File: src/rtl/seq_ctrl_pkg.sv
// Shared types and constants for the programmable sequence detector.
// State encoding, completion status codes and default parameter values.
package seq_ctrl_pkg;

    localparam int DEF_MAX_LEN = 8;
    localparam int DEF_CNT_W   = 8;
    localparam int DEF_TO_W    = 16;

    typedef enum logic [1:0] {
        S_IDLE  = 2'b00,
        S_ARMED = 2'b01,
        S_DONE  = 2'b10
    } state_e;

    localparam logic [1:0] ST_TARGET  = 2'b00;
    localparam logic [1:0] ST_ABORT   = 2'b01;
    localparam logic [1:0] ST_TIMEOUT = 2'b10;

endpackage

File: src/rtl/seq_shift_matcher.sv
// Serial history shifter with fill tracking and a length-masked
// pattern compare against the bit about to be shifted in.
module seq_shift_matcher
    import seq_ctrl_pkg::*;
#(
    parameter int MAX_LEN = DEF_MAX_LEN,
    parameter int LEN_W   = $clog2(DEF_MAX_LEN + 1)
) (
    input  logic               clk,
    input  logic               rst,
    input  logic               clear,
    input  logic               shift_en,
    input  logic               overlap,
    input  logic               data_in,
    input  logic [MAX_LEN-1:0] pattern,
    input  logic [LEN_W-1:0]   len,
    output logic               match,
    output logic [LEN_W-1:0]   fill
);

    logic [MAX_LEN-1:0] hist_q;
    logic [MAX_LEN-1:0] hist_d;
    logic [MAX_LEN-1:0] hist_nxt;
    logic [MAX_LEN-1:0] len_mask;
    logic [LEN_W-1:0]   fill_q;
    logic [LEN_W-1:0]   fill_d;
    logic [LEN_W:0]     fill_inc;

    always_comb begin
        hist_nxt = {hist_q[MAX_LEN-2:0], data_in};
        fill_inc = {1'b0, fill_q} + (LEN_W + 1)'(1);
        for (int i = 0; i < MAX_LEN; i++) begin
            len_mask[i] = (i < int'(len));
        end
        // compare includes the incoming bit, so a match is seen in its own cycle
        match = shift_en
              && (fill_inc >= {1'b0, len})
              && (((hist_nxt ^ pattern) & len_mask) == '0);
    end

    always_comb begin
        hist_d = hist_q;
        fill_d = fill_q;
        if (clear) begin
            hist_d = '0;
            fill_d = '0;
        end else if (shift_en) begin
            hist_d = hist_nxt;
            if (match && !overlap) begin
                fill_d = '0;
            end else if (fill_inc >= (LEN_W + 1)'(MAX_LEN)) begin
                fill_d = LEN_W'(MAX_LEN);
            end else begin
                fill_d = fill_inc[LEN_W-1:0];
            end
        end
    end

    always_ff @(posedge clk or posedge rst) begin
        if (rst) begin
            hist_q <= '0;
            fill_q <= '0;
        end else begin
            hist_q <= hist_d;
            fill_q <= fill_d;
        end
    end

    assign fill = fill_q;

endmodule

File: src/rtl/seq_detect_ctrl.sv
// Arm/configure/sequence controller around seq_shift_matcher.
// Optional idle timeout: define SEQ_DETECT_CTRL_TIMEOUT_EN.
module seq_detect_ctrl
    import seq_ctrl_pkg::*;
#(
    parameter int MAX_LEN = DEF_MAX_LEN,
    parameter int CNT_W   = DEF_CNT_W,
    parameter int TO_W    = DEF_TO_W
) (
    input  logic                           clk,
    input  logic                           rst,
    input  logic                           cfg_we,
    input  logic [MAX_LEN-1:0]             cfg_pattern,
    input  logic [$clog2(MAX_LEN+1)-1:0]   cfg_len,
    input  logic [CNT_W-1:0]               cfg_target,
    input  logic                           cfg_overlap,
    input  logic [TO_W-1:0]                timeout_limit,
    input  logic                           start,
    input  logic                           abort,
    input  logic                           data_valid,
    input  logic                           data_in,
    output logic                           busy,
    output logic                           match_pulse,
    output logic [CNT_W-1:0]               match_count,
    output logic                           done_valid,
    input  logic                           done_ready,
    output logic [1:0]                     done_status
);

    localparam int LEN_W = $clog2(MAX_LEN + 1);

    state_e             state_q;
    state_e             state_d;
    logic [MAX_LEN-1:0] pat_q;
    logic [MAX_LEN-1:0] pat_d;
    logic [LEN_W-1:0]   len_q;
    logic [LEN_W-1:0]   len_d;
    logic [CNT_W-1:0]   tgt_q;
    logic [CNT_W-1:0]   tgt_d;
    logic               ovl_q;
    logic               ovl_d;
    logic [CNT_W-1:0]   cnt_q;
    logic [CNT_W-1:0]   cnt_d;
    logic [CNT_W-1:0]   cnt_inc;
    logic               pulse_q;
    logic               pulse_d;
    logic [1:0]         status_q;
    logic [1:0]         status_d;

    logic               cfg_ok;
    logic               clear;
    logic               shift_en;
    logic               hit;
    logic [LEN_W-1:0]   fill_unused;

`ifdef SEQ_DETECT_CTRL_TIMEOUT_EN
    logic [TO_W-1:0]    to_cnt_q;
    logic [TO_W-1:0]    to_cnt_d;
    logic [TO_W-1:0]    to_inc;
`else
    logic               unused_timeout;
    assign unused_timeout = ^timeout_limit;
`endif

    seq_shift_matcher #(
        .MAX_LEN (MAX_LEN),
        .LEN_W   (LEN_W)
    ) u_matcher (
        .clk      (clk),
        .rst      (rst),
        .clear    (clear),
        .shift_en (shift_en),
        .overlap  (ovl_q),
        .data_in  (data_in),
        .pattern  (pat_q),
        .len      (len_q),
        .match    (hit),
        .fill     (fill_unused)
    );

    assign cfg_ok = (len_q != '0)
                 && (len_q <= LEN_W'(MAX_LEN))
                 && (tgt_q != '0);
    assign cnt_inc  = cnt_q + CNT_W'(1);
    assign shift_en = (state_q == S_ARMED) && data_valid;

    always_comb begin
        state_d  = state_q;
        pat_d    = pat_q;
        len_d    = len_q;
        tgt_d    = tgt_q;
        ovl_d    = ovl_q;
        cnt_d    = cnt_q;
        pulse_d  = 1'b0;
        status_d = status_q;
        clear    = 1'b0;
`ifdef SEQ_DETECT_CTRL_TIMEOUT_EN
        to_cnt_d = to_cnt_q;
        to_inc   = to_cnt_q + TO_W'(1);
`endif
        unique case (state_q)
            S_IDLE: begin
                if (cfg_we) begin
                    pat_d = cfg_pattern;
                    len_d = cfg_len;
                    tgt_d = cfg_target;
                    ovl_d = cfg_overlap;
                end
                // legality is judged on the stored config, not this cycle's write
                if (start && cfg_ok) begin
                    state_d = S_ARMED;
                    cnt_d   = '0;
                    clear   = 1'b1;
`ifdef SEQ_DETECT_CTRL_TIMEOUT_EN
                    to_cnt_d = '0;
`endif
                end
            end
            S_ARMED: begin
                if (abort) begin
                    state_d  = S_DONE;
                    status_d = ST_ABORT;
                end else if (hit) begin
                    pulse_d = 1'b1;
                    cnt_d   = cnt_inc;
`ifdef SEQ_DETECT_CTRL_TIMEOUT_EN
                    to_cnt_d = '0;
`endif
                    if (cnt_inc == tgt_q) begin
                        state_d  = S_DONE;
                        status_d = ST_TARGET;
                    end
                end else begin
`ifdef SEQ_DETECT_CTRL_TIMEOUT_EN
                    to_cnt_d = to_inc;
                    if ((timeout_limit != '0) && (to_inc == timeout_limit)) begin
                        state_d  = S_DONE;
                        status_d = ST_TIMEOUT;
                    end
`endif
                end
            end
            S_DONE: begin
                if (done_ready) begin
                    state_d = S_IDLE;
                end
            end
            default: begin
                state_d = S_IDLE;
            end
        endcase
    end

    always_ff @(posedge clk or posedge rst) begin
        if (rst) begin
            state_q  <= S_IDLE;
            pat_q    <= '0;
            len_q    <= '0;
            tgt_q    <= '0;
            ovl_q    <= 1'b0;
            cnt_q    <= '0;
            pulse_q  <= 1'b0;
            status_q <= ST_TARGET;
        end else begin
            state_q  <= state_d;
            pat_q    <= pat_d;
            len_q    <= len_d;
            tgt_q    <= tgt_d;
            ovl_q    <= ovl_d;
            cnt_q    <= cnt_d;
            pulse_q  <= pulse_d;
            status_q <= status_d;
        end
    end

`ifdef SEQ_DETECT_CTRL_TIMEOUT_EN
    always_ff @(posedge clk or posedge rst) begin
        if (rst) begin
            to_cnt_q <= '0;
        end else begin
            to_cnt_q <= to_cnt_d;
        end
    end
`endif

    assign busy        = (state_q == S_ARMED) || (state_q == S_DONE);
    assign done_valid  = (state_q == S_DONE);
    assign done_status = status_q;
    assign match_pulse = pulse_q;
    assign match_count = cnt_q;

endmodule

File: config.mk
export PLATFORM = asap7
export DESIGN_NAME = seq_detect_ctrl
export DESIGN_NICKNAME = d
export VERILOG_FILES = /design/src/rtl/seq_ctrl_pkg.sv /design/src/rtl/seq_shift_matcher.sv /design/src/rtl/seq_detect_ctrl.sv
export SDC_FILE = /design/constraint.sdc
export NUM_CORES = 1
export LEC_CHECK = 0
export ABC_AREA = 1
export BUFFER_PORTS_ARGS = -buffer_cell BUFx2_ASAP7_75t_R
export CORE_UTILIZATION = 60
export CORNER = BC
export DETAILED_ROUTE_END_ITERATION = 16
export PLACE_DENSITY_LB_ADDON = 0.25
export SLEW_MARGIN = 20
export SYNTH_ARGS = -nofsm -noshare
export SYNTH_HDL_FRONTEND = slang
export SYNTH_SLANG_ARGS = --single-unit
File: constraint.sdc
# times in ps, capacitances in fF
create_clock -name clk -period 310 [get_ports clk]
set_input_delay 15.5 -clock clk [delete_from_list [all_inputs] [get_ports clk]]
set_output_delay 15.5 -clock clk [all_outputs]
set_load 5 [all_outputs]
Yosys cells after proc, flatten, opt, wreduce, memory -nomap -nowiden

Index checks and enable logic that the tools add are counted.

Register bits after elaboration: 45
Input port bits: 45
Output and inout bits: 13
Word-level logic and storage cells: 79

Add/subtract/negate cells: 2
$lt $le $gt $ge: 11
Equality and inequality tests: 9
Muxes and demuxes: 24
Bitwise logic cells: 2
Reduce and logical (&&, ||, !) cells: 21

Operator list:

| cell                                                              | count |
|---|---|
| two-way mux 8 bit                                                 | 3 |
| < comparator 3 x 4 -> 1 bit, first input constant                 | 4 |
| two-way mux 2 bit                                                 | 8 |
| two-way mux 4 bit                                                 | 4 |
| case mux 8 bit (2 select lines)                                   | 1 |
| two-way mux 7 bit                                                 | 2 |
| adder 8 x 1 -> 8 bit, second input constant                       | 1 |
| bitwise AND 8 bit                                                 | 1 |
| equality test 8 bit                                               | 1 |
| logical NOT 8 bit                                                 | 1 |
| < comparator 1 x 4 -> 1 bit, first input constant                 | 2 |
| < comparator 2 x 4 -> 1 bit, first input constant                 | 2 |
| AND reduction 4 bit                                               | 2 |
| nonzero test 2 bit                                                | 4 |
| nonzero test 8 bit                                                | 1 |
| XOR 8 bit                                                         | 1 |
| logical AND 1 bit                                                 | 7 |
| inequality test 3 x 2 -> 1 bit, second input constant             | 2 |
| case mux 2 bit (3 select lines)                                   | 1 |
| adder 4 x 1 -> 5 bit, second input constant                       | 1 |
| greater-or-equal comparator 5 x 4 -> 1 bit                        | 1 |
| greater-or-equal comparator 5 x 4 -> 1 bit, second input constant | 1 |
| two-way mux 1 bit                                                 | 5 |
| <= comparator 4 bit, second input constant                        | 1 |
| 10 further kinds                                                  | 12 |

Depth between registers and ports, before layout

Gate-level depths: netlist (run 1).

Depth after elaboration: 8
Gate-level depth with buffers: 11
Depth with buffers taken out: 11

Cells and area by module

Synthesis (run 1) repeated with hierarchy kept, for this count alone.

Cell total of the unflattened synthesis: 302
Area total of the unflattened synthesis: 41.145 um^2

Modules (own cells, without submodules):

| module            | instances | cells each | area an instance (um^2) | seq. area each (um^2) |
|---|---|---|---|---|
| seq_detect_ctrl   | 1         | 208        | 28.314                  | 12.510 |
| seq_shift_matcher | 1         | 94         | 12.830                  | 4.170 |

Worst setup path after synthesis (run 1)

OpenSTA, ideal clock, no wires.

Kind: register to register
Start: register len_q[3]
End: register cnt_q[0], in the netlist match_count[0]
Library setup time: 15.5 ps
Arrival: 194.7 ps
Data required time: 294.5 ps
Setup slack: 99.8 ps
Stages on the path, launching flop included: 10
Path buffers: 0
Clock period less this slack: 210.2 ps
Cells stage by stage: DFFASRHQNx1 NAND2x2 NOR2x1 OAI21x1 NOR2x1 NAND2x1 NOR2x1 NAND2x2 AOI22x1 OAI21x1

Cells in the longest elaborated chain, start to end: 6
Elaborated cells between the ends (all ways): 21
Those cells by class: order compare: 10; eq/ne: 2; bitwise: 1; reduce/logical: 8

RTL lines:

| element                                                                                  | RTL line                                        | text |
|---|---|---|
| start: declaration                                                                       | seq_detect_ctrl.sv:36                           | `logic [LEN_W-1:0] len_q;` |
| start signal: assignment                                                                 | seq_detect_ctrl.sv:167                          | `len_q <= len_d;` |
| < comparator 1 x 4 -> 1 bit, or another cell as far along                                | seq_shift_matcher.sv:33                         | `len_mask[i] = (i < int'(len));` |
| bitwise AND 8 bit or logical AND 1 bit (tied branches)                                   | seq_shift_matcher.sv:38, seq_detect_ctrl.sv:82  |  |
| logical NOT 8 bit or logical AND 1 bit (tied branches)                                   | seq_shift_matcher.sv:38, seq_detect_ctrl.sv:83  |  |
| logical AND 1 bit, on equally long branches                                              | seq_shift_matcher.sv:38, seq_detect_ctrl.sv:110 |  |
| inequality test 2 x 1 -> 1 bit (no source line) or inequality test 2 bit (tied branches) | --                                              |  |
| AND reduction 4 bit (no source line) *                                                   | --                                              |  |
| end signal: assignment                                                                   | seq_detect_ctrl.sv:170                          | `cnt_q <= cnt_d;` |
| end: declaration                                                                         | seq_detect_ctrl.sv:42                           | `logic [CNT_W-1:0] cnt_q;` |

Every way passes the cells marked *; elsewhere a longest branch is shown, timed or not.
A chain may end at the register's enable or synchronous reset.

Worst setup path in the final report (run 1)

Start: register cnt_q[0], in the netlist match_count[0]
End: register state_q[1]

Cells in the longest elaborated chain, start to end: 4

RTL lines:

| element                                         | RTL line               | text |
|---|---|---|
| adder 8 x 1 -> 8 bit                            | seq_detect_ctrl.sv:84  | `assign cnt_inc = cnt_q + CNT_W'(1);` |
| equality test 8 bit                             | seq_detect_ctrl.sv:129 | `if (cnt_inc == tgt_q) begin` |
| inequality test 3 x 2 -> 1 bit (no source line) | --                     |  |
| AND reduction 4 bit (no source line)            | --                     |  |
| end signal: assignment                          | seq_detect_ctrl.sv:165 | `state_q <= state_d;` |
| end: declaration                                | seq_detect_ctrl.sv:32  | `state_e state_q;` |

Every way passes these cells.

==> results of run 1 <==
==> power breakdown <==
group          internal, mW  switching, mW  leakage, nW
clock                0.0481         0.0745        0.560
combinational         0.241          0.298         18.8
sequential            0.283         0.0909         4.90
total                 0.572          0.463         24.3
==> final cells by class <==
type / count / share of cell area (%)
Clock buffer: 6 / 1.21
Clock inverter: 2 / 0.323
Inverter: 37 / 3.47
Multi-Input combinational cell: 185 / 41.9
Sequential cell: 44 / 33.6
Tap cell: 58 / 3.41
Tie cell: 45 / 3.97
Timing Repair Buffer: 82 / 12.1
==> synth_stat cells <==
cell type / instances / share of area, %
XOR2x2: 17 / 6.8
OAI22x1: 8 / 2.9
AND4x1: 2 / 0.51
BUFx4f: 1 / 0.29
AO21x1: 12 / 2.6
TIELOx1: 1 / 0.11
NAND2x2: 4 / 1.5
TIEHIx1: 1 / 0.11
OAI21x1: 25 / 7.3
AOI21x1: 9 / 2.6
OR2x2: 4 / 0.87
NOR3x1: 1 / 0.40
INVx2: 7 / 1.0
NOR2x2: 4 / 1.5
NAND3x1: 9 / 3.6
BUFx3: 3 / 0.65
INVx1: 30 / 3.3
XNOR2x2: 2 / 0.80
NOR2x1: 19 / 4.1
AND3x1: 10 / 2.2
NAND3x2: 1 / 0.73
OA21x2: 13 / 3.3
NAND2x1: 40 / 8.7
BUFx2: 7 / 1.3
AOI22x1: 2 / 0.73
AND2x2: 3 / 0.65
DFFASRHQNx1: 44 / 42
==> layer usage <==
metal / vias up / GRT usage (%)
M7: - / 0
M6: 0 / 0
M5: 0 / 1.85
M4: 25 / 2.90
M3: 146 / 19.0
M2: 1509 / 19.2
M1: 1086 / -
==> flip-flops by register name, summed over array words and instances (netlist names) <==
| register | flops |
|---|---|
| done_status | 1 |
| len_q | 4 |
| match_count | 8 |
| match_pulse | 1 |
| ovl_q | 1 |
| pat_q | 8 |
| state_q | 2 |
| tgt_q | 8 |
| u_matcher.fill | 4 |
| u_matcher.hist_q | 7 |
==> how the worst min path moves through the flow <==
stage / cells past startpoint / to / slack [ps] / startpoint
global route: 4 / tgt_q[2] / 4 / cfg_target[2]
global placement: 2 / pat_q[3] / 32 / cfg_pattern[3]
floorplan: 2 / state_q[1] / 16 / abort
detailed placement: 2 / pat_q[2] / 32 / cfg_pattern[2]
finish: 2 / pat_q[4] / 3 / rst
CTS: 4 / tgt_q[2] / 4 / cfg_target[2]
==> per-stage QoR <==
| stage | power, mW | std cells | utilization, % | setup WS [ps] |
|---|---|---|---|---|
| finish | 1.04 | 459 | 78.2 | 70.4 |
| global route | 1.07 | 459 | 78.2 | 60.0 |
| CTS | 1.04 | 459 | 78.2 | 68.7 |
| detailed placement | 0.905 | 412 | 72.5 | 80.9 |
| global placement | 0.897 | 412 | 72.5 | 84.2 |
| floorplan | 0.848 | 322 | - | 99.8 |
==> critical path, stage by stage, from the launching register on <==
cell and delay [ps]:
DFFASRHQNx1 71, NOR2x2 22, NAND3x2 18, XOR2x2 30, XOR2x2 20, NOR2x1 12, INVx1 9, NOR2x1 10
AOI21x1 9, OAI21x1 9, BUFx2 14
==> logic make-up after synthesis <==
group / after synthesis / share of synthesized area (%)
and+or+nand+nor: 97 / 24.7
AOI/OAI and AO/OA: 69 / 19.4
buffers and inverters: 48 / 6.50
DFF: 44 / 41.6
xor gates and xnor gates: 19 / 7.59
other: 2 / 0.218
==> cells in the final DEF (no fill, tap or decap), types with 7 or more instances in the layout <==
master,instances
NAND2x1,40
NAND3x1,9
NOR2x1,19
DFFASRHQNx1,44
INVx1,30
BUFx2,84
OAI21x1,25
AND3x1,10
AO21x1,12
XOR2x2,17
OA21x2,13
OAI22x1,8
INVx2,7
AOI21x1,9
TIEHIx1,44
==> timing repair <==
item	CTS	global route
endpoints found under the hold margin	25	0
hold buffers	39	0
endpoints found under the setup margin	0	0
==> run summary, run 1 <==
outcome: complete, no violations
Leak: 24.3 nW
DR WL/cell: 1.51 µm
fillers: 331
M4 wire len: 73 µm
finished layout cell area: 49.6 µm²
Final Max Tran Viols: 0
die area: 104 µm²
worst-path fanout max: 7
Critical path destination: state_q[1]
Hold Crit Class: in -> async
layout cell share with drive strength beyond 1: 36.2%
Seq/Total Area, Yosys: 41.6%
top routing layer in use: M5
Final nets: 445
H-tree level count: 2
worst r2r path cells: 10
Critical Path Source: match_count[0]
worst r2r dst: state_q[1]
starting density of the core: 63.3%
gpl congestion: 0.546
Worst EP required: 339 ps
final hold vios: 0
maximum vdd drop: 5.52 mV
grt total ovfl: 0
worst hold slack: 3.02 ps
RSZ-0062 raised after global routing: false
Final Skew: 4.67 ps
# IOs: 58
post-synthesis register bit count: 44
Tmin final: 240 ps
Worst Tran Pin Value: 144 ps
drt drc: 0
Syn-to-layout area delta: 23.6%
M3 wire length: 358 µm
dpl cell area: 46.0 µm²
vias in the first global route: 2,704
reg2reg start: match_count[0]
Vias per Instance: 6.03
max-capacitance violation count: 0
DP HPWL: 527 µm
Initial DRC Count: 25
std cell rows: 29
R2R setup slack: 70 ps
1st-pass router iterations: 3
Mapped Cells: 279
drt total wl: 692 µm
CTS buffer count: 5
Fmax: 4170 MHz
synth unique cells: 27
power per cell area: 20,900 nW/µm²
CTS resizes: 0
arrival time worst endpoint: 269 ps
PortBufs: 40
ANT cells: 0
Worst-Skew Late Latency: 42 ps
area of the multi-input gates: 20.8 µm²
Final Setup Violations: 0
postcts setup bufs: 0
core area: 63.4 µm²
die width: 10.2 µm
setup TNS: 0 ps
Clock Pin Slew Worst Setup and Hold Paths: 32 ps
die height: 10.2 µm
type of origin of the critical path: flop
Synth Cell Area: 40.1 µm²
register area: 16.7 µm²
Longest Clk Path Bufs: 2
first-pass GRT wire length: 1170 µm
clk root buf: BUFx2
CTS tree: built
Final Cycle Share: 77.3%
Warnings, synthesis: 1
path type of the worst setup path: reg -> reg
Relative slew margins: 55.0%
vias: 2,766
largest net degree at the start of global routing: 24
clk sinks: 44
DRT M2 WL: 242 µm
Crit. End Element: flop
Post-DRT Antenna Nets: 0
syn avg cell area: 0.144 µm²
GR Util All Layers: 8.84%
(Power assumes the default switching activity.)
==> run 2, diff against run 1 <==
--- a/config.mk
+++ b/config.mk
@@ -7,7 +7,7 @@
 export LEC_CHECK = 0
 export ABC_AREA = 1
 export BUFFER_PORTS_ARGS = -buffer_cell BUFx2_ASAP7_75t_R
-export CORE_UTILIZATION = 60
+export CORE_UTILIZATION = 57
 export CORNER = BC
 export DETAILED_ROUTE_END_ITERATION = 16
 export PLACE_DENSITY_LB_ADDON = 0.25
==> constraint.sdc (replaced) <==
# times in ps, capacitances in fF
create_clock -name clk -period 240 [get_ports clk]
set_input_delay 12 -clock clk [delete_from_list [all_inputs] [get_ports clk]]
set_output_delay 12 -clock clk [all_outputs]
set_load 5 [all_outputs]
==> run 2 against run 1 <==
Against the previous run: via count increased by 2.0%; non-clock buffer count is 19 higher; total power increased by 32%; final cell count grew 4.6%; worst hold slack worse by 2.1 ps; critical path depth shrank 2; critical endpoint is now state_q[0]; first-iteration DRC count increased by 36%; largest power group unchanged.
==> run summary, run 2 (same netlist as run 1, synthesis figures left out) <==
DRT M2 WL: 247 µm
std cell rows: 30
Final Max Tran Viols: 0
Syn-to-layout area delta: 27.6%
Final nets: 464
H-tree level count: 2
Final WS setup: 11.3 ps
setup TNS: 0 ps
largest net degree at the start of global routing: 45
GR Util All Layers: 8.64%
1st-pass router iterations: 4
core area: 67.4 µm²
power per cell area: 26,800 nW/µm²
Total Power: 1.37 mW
drt drc: 0
RSZ-0062 raised after global routing: false
PortBufs: 40
dpl cell area: 46.8 µm²
CTS tree: built
most used routing layer: M2
Crit. End Element: flop
max-capacitance violation count: 0
path type of the worst setup path: reg -> reg
grt total ovfl: 0
die area: 108 µm²
grt M4 use: 2.79%
# IOs: 58
die height: 10.4 µm
Initial DRC Count: 34
M3 Use GR: 17.8%
starting density of the core: 59.6%
Worst Tran Pin Value: 101 ps
Final Cycle Share: 95.3%
Relative slew margins: 68.4%
Vias per Instance: 5.88
DR WL/cell: 1.51 µm
drt total wl: 725 µm
first-pass GRT wire length: 1210 µm
clk root buf: BUFx2
M4 wire len: 76 µm
Fmax: 4370 MHz
final hold vios: 0
Clock Pin Slew Worst Setup and Hold Paths: 33 ps
Tmin final: 229 ps
gpl congestion: 0.541
finished layout cell area: 51.2 µm²
ANT cells: 0
clk sinks: 44
pre-CTS setup slack: 15.5 ps
Final Setup Violations: 0
Hold Crit Class: in -> reg
commonest cells after routing, fill and taps aside: BUFx2, DFFASRHQNx1, TIEHIx1, NAND2x1, INVx1
die width: 10.4 µm
worst-path fanout max: 5
M2 Track Usage GR: 18.8%
maximum vdd drop: 7.00 mV
Leak: 25.8 nW
Worst-Skew Late Latency: 43 ps
Final Skew: 5.22 ps
vias in the first global route: 2,720
M3 wire length: 374 µm
vias: 2,821
DP HPWL: 535 µm
Worst EP required: 268 ps
CTS buffer count: 5
Util after Layout: 76.0%
outcome: complete, no violations
Longest Clk Path Bufs: 2
type of origin of the critical path: flop
leading cell type in the layout, fill and taps excluded: BUFx2
layout cell share with drive strength beyond 1: 39.0%
arrival time worst endpoint: 256 ps
Post-DRT Antenna Nets: 0
run 2: changes by cell type in the layout (fill, tap and decap cells not counted), sizes merged:
cell  previous run  this run
BUF             88       107
run 2: worst max-delay path, stage by stage, from the launching register on:
cell and delay [ps]:
DFFASRHQNx1 66, NOR3x1 22, NAND3x1 20, NOR2x1 15, XOR2x2 30, XOR2x2 26
OR2x2 17, OAI21x1 8, NAND2x1 9
run 2: final timing paths:
path,slack (ps),startpoint,end,depth (start not counted)
min in group asynchronous,6,rst,match_count[2],4
worst min register to register,41,u_matcher.hist_q[4],u_matcher.hist_q[5],1
max in group asynchronous,206,rst,match_count[7],4
worst max register to register,11,match_count[1],state_q[0],8
worst min-delay path,0.9,cfg_len[1],len_q[1],4
worst max-delay path,11,match_count[1],state_q[0],8
run 2: layout make-up:
cell class,instances,area (µm²)
clock buffer,6,0.539
clock inverter,2,0.175
fill,349,16.1
inverter,37,1.72
multi-input combinational,185,20.8
sequential,44,16.7
tap,60,1.75
tie,45,1.97
timing repair buffer,101,7.63
run 2: through the flow:
step,hold slack [ps],cells
final,0.943,480
after CTS,0.172,474
after global placement,28.3,423
after global routing,0.0419,480
after detailed placement,28.5,423
after floorplan,12.9,322
run 2: power by group:
part	internal, mW	switching, mW	total [mW]
Combinational	0.344	0.410	0.753
Sequential	0.365	0.102	0.467
Clock	0.0536	0.0973	0.151
Total	0.762	0.609	1.37
run 2: routing by layer:
layer / part of all wire, % / vias to the layer above
M2: 34 / 1516
M3: 52 / 146
M7: 0 / -
M4: 10 / 35
M1: - / 1124
M5: 3.6 / 0
M6: 0 / 0
run 2: repair_timing:
action                     CTS  global route
gates resized for setup      0             0
hold endpoints to repair    54             4
setup endpoints to repair    0             2
hold buffers                43             4
setup buffers                0             2
==> run 3, diff against run 2 <==
--- a/config.mk
+++ b/config.mk
@@ -7,10 +7,11 @@
 export LEC_CHECK = 0
 export ABC_AREA = 1
 export BUFFER_PORTS_ARGS = -buffer_cell BUFx2_ASAP7_75t_R
-export CORE_UTILIZATION = 57
+export CORE_MARGIN = 1.5
+export CORE_UTILIZATION = 51
 export CORNER = BC
 export DETAILED_ROUTE_END_ITERATION = 16
-export PLACE_DENSITY_LB_ADDON = 0.25
+export PLACE_DENSITY = 0.85
 export SLEW_MARGIN = 20
 export SYNTH_ARGS = -nofsm -noshare
 export SYNTH_HDL_FRONTEND = slang
==> constraint.sdc (replaced) <==
# times in ps, capacitances in fF
create_clock -name clk -period 200 [get_ports clk]
set_input_delay 10 -clock clk [delete_from_list [all_inputs] [get_ports clk]]
set_output_delay 10 -clock clk [all_outputs]
set_load 5 [all_outputs]
==> run 3 against run 2 <==
Against the previous run: the flow now finishes with violations (setup timing); first-iteration DRC count grew 68%; combinational power grew 47%; design area grew 9.0%; sequential power grew 16%; clock-buffer cell count is the same; critical path type unchanged; highest routed layer unchanged.
==> run summary, run 3 (same netlist as run 1, synthesis figures left out) <==
Total Power: 1.84 mW
die height: 11.9 µm
Final Max Tran Viols: 0
1st-pass router iterations: 4
DP HPWL: 585 µm
Worst EP required: 228 ps
worst-path fanout max: 4
worst hold slack: 2.65 ps
clk sinks: 44
Tmin final: 219 ps
setup TNS: -217 ps
path type of the worst setup path: reg -> reg
CTS buffer count: 5
Final Skew: 4.99 ps
std cell rows: 32
Post-DRT Antenna Nets: 0
Relative slew margins: 69.7%
Worst Tran Pin Value: 96.8 ps
layout cell share with drive strength beyond 1: 45.6%
die width: 11.9 µm
grt total ovfl: 0
arrival time worst endpoint: 248 ps
Hold Crit Class: in -> reg
Final Setup Violations: 14
Final nets: 511
Leak: 30.7 nW
register area: 16.7 µm²
first-pass GRT wire length: 1350 µm
fillers: 346
Longest Clk Path Bufs: 2
CTS tree: built
starting density of the core: 52.5%
# IOs: 58
outcome: finished, violations left
power per cell area: 33,000 nW/µm²
gpl congestion: 0.542
Final WS setup: -19.4 ps
type of origin of the critical path: flop
largest net degree at the start of global routing: 45
Crit. End Element: flop
commonest cells after routing, fill and taps aside: BUFx2, BUFx3, DFFASRHQNx1, TIEHIx1, NAND2x1
H-tree level count: 2
maximum vdd drop: 10.8 mV
failing checks: setup timing
DR WL/cell: 1.55 µm
drt drc: 0
vias in the first global route: 3,015
RSZ-0062 raised after global routing: true
Syn-to-layout area delta: 39.1%
die area: 141 µm²
ANT cells: 0
PortBufs: 40
final hold vios: 0
vias: 3,121
max-capacitance violation count: 0
leading cell type in the layout, fill and taps excluded: BUFx2
area of the multi-input gates: 21.1 µm²
GR Util All Layers: 7.36%
Vias per Instance: 5.88
drt total wl: 821 µm
core area: 76.5 µm²
Worst-Skew Late Latency: 42 ps
clk root buf: BUFx2
Initial DRC Count: 57
Clock Pin Slew Worst Setup and Hold Paths: 33 ps
Final Cycle Share: 110%
Fmax: 4560 MHz
## run 3: cell types whose count changed in the layout (fill, tap and decap cells not counted), moves of 2 or more
cell    previous run  this run
BUFx2             92        96
BUFx3             13        52
BUFx6f             1         4
NOR2x1            19        17
NOR2x2             4         7
## run 3: path summary, 6_finish.rpt
kind / slack (ps) / cells after the start / startpoint / end
max in group asynchronous: 169 / 4 / rst / u_matcher.fill[2]
hold / removal: 3 / 4 / cfg_target[1] / tgt_q[1]
min in group asynchronous: 5 / 4 / rst / tgt_q[0]
setup / recovery: -19 / 8 / match_count[1] / done_status[0]
setup reg to reg: -19 / 8 / match_count[1] / done_status[0]
hold reg to reg: 43 / 1 / match_count[6] / match_count[6]
## run 3: worst max-delay path, cell delays in order, from the launching register on
cell	delay, ps
DFFASRHQNx1	63
NOR3x1	21
NAND3x1	17
NOR2x1	14
XOR2x2	29
XOR2x2	26
OR2x2	17
OAI21x1	9
NAND2x1	8
## run 3: power by group
group	internal [mW]	switching [mW]	total, mW	leakage [nW]
clock	0.0747	0.117	0.192	0.560
combinational	0.549	0.557	1.11	25.3
sequential	0.438	0.106	0.544	4.90
## run 3: repair_timing
action / 4_1_cts / 5_1_grt
hold buffers: 49 / 2
pin swaps: 6 / 10
gates resized for setup: 2 / 3
setup buffers: 2 / 3
endpoints found under the hold margin: 69 / 5
endpoints found under the setup margin: 15 / 17
gates cloned: 1 / 0
## run 3: routing by layer
metal	GRT usage (%)	up-vias	wire length, µm
M5	2.38	0	33
M7	0	-	0
M2	15.5	1698	270
M6	0	0	0
M1	-	1219	-
M3	15.9	176	439
M4	1.88	28	77
## run 3: per-stage QoR
step	util [%]	setup slack [ps]	cells	area, µm²
2_1_floorplan	-	-7.06	322	42.0
3_3_place_gp	66.1	-9.05	466	50.5
3_5_place_dp	66.1	-11.1	466	50.5
4_1_cts	72.2	-15.2	526	55.3
5_1_grt	73.0	-27.2	531	55.8
6_report	73.0	-19.4	531	55.8
## run 3: layout make-up
class,instances,area share (%)
multi-input cells,186,37.8
tie cells,45,3.52
clock buffers,6,1.07
repair buffers,147,21.1
flip-flops and latches,44,29.9
inverters,37,3.08
well taps,64,3.34
clock inverters,2,0.287
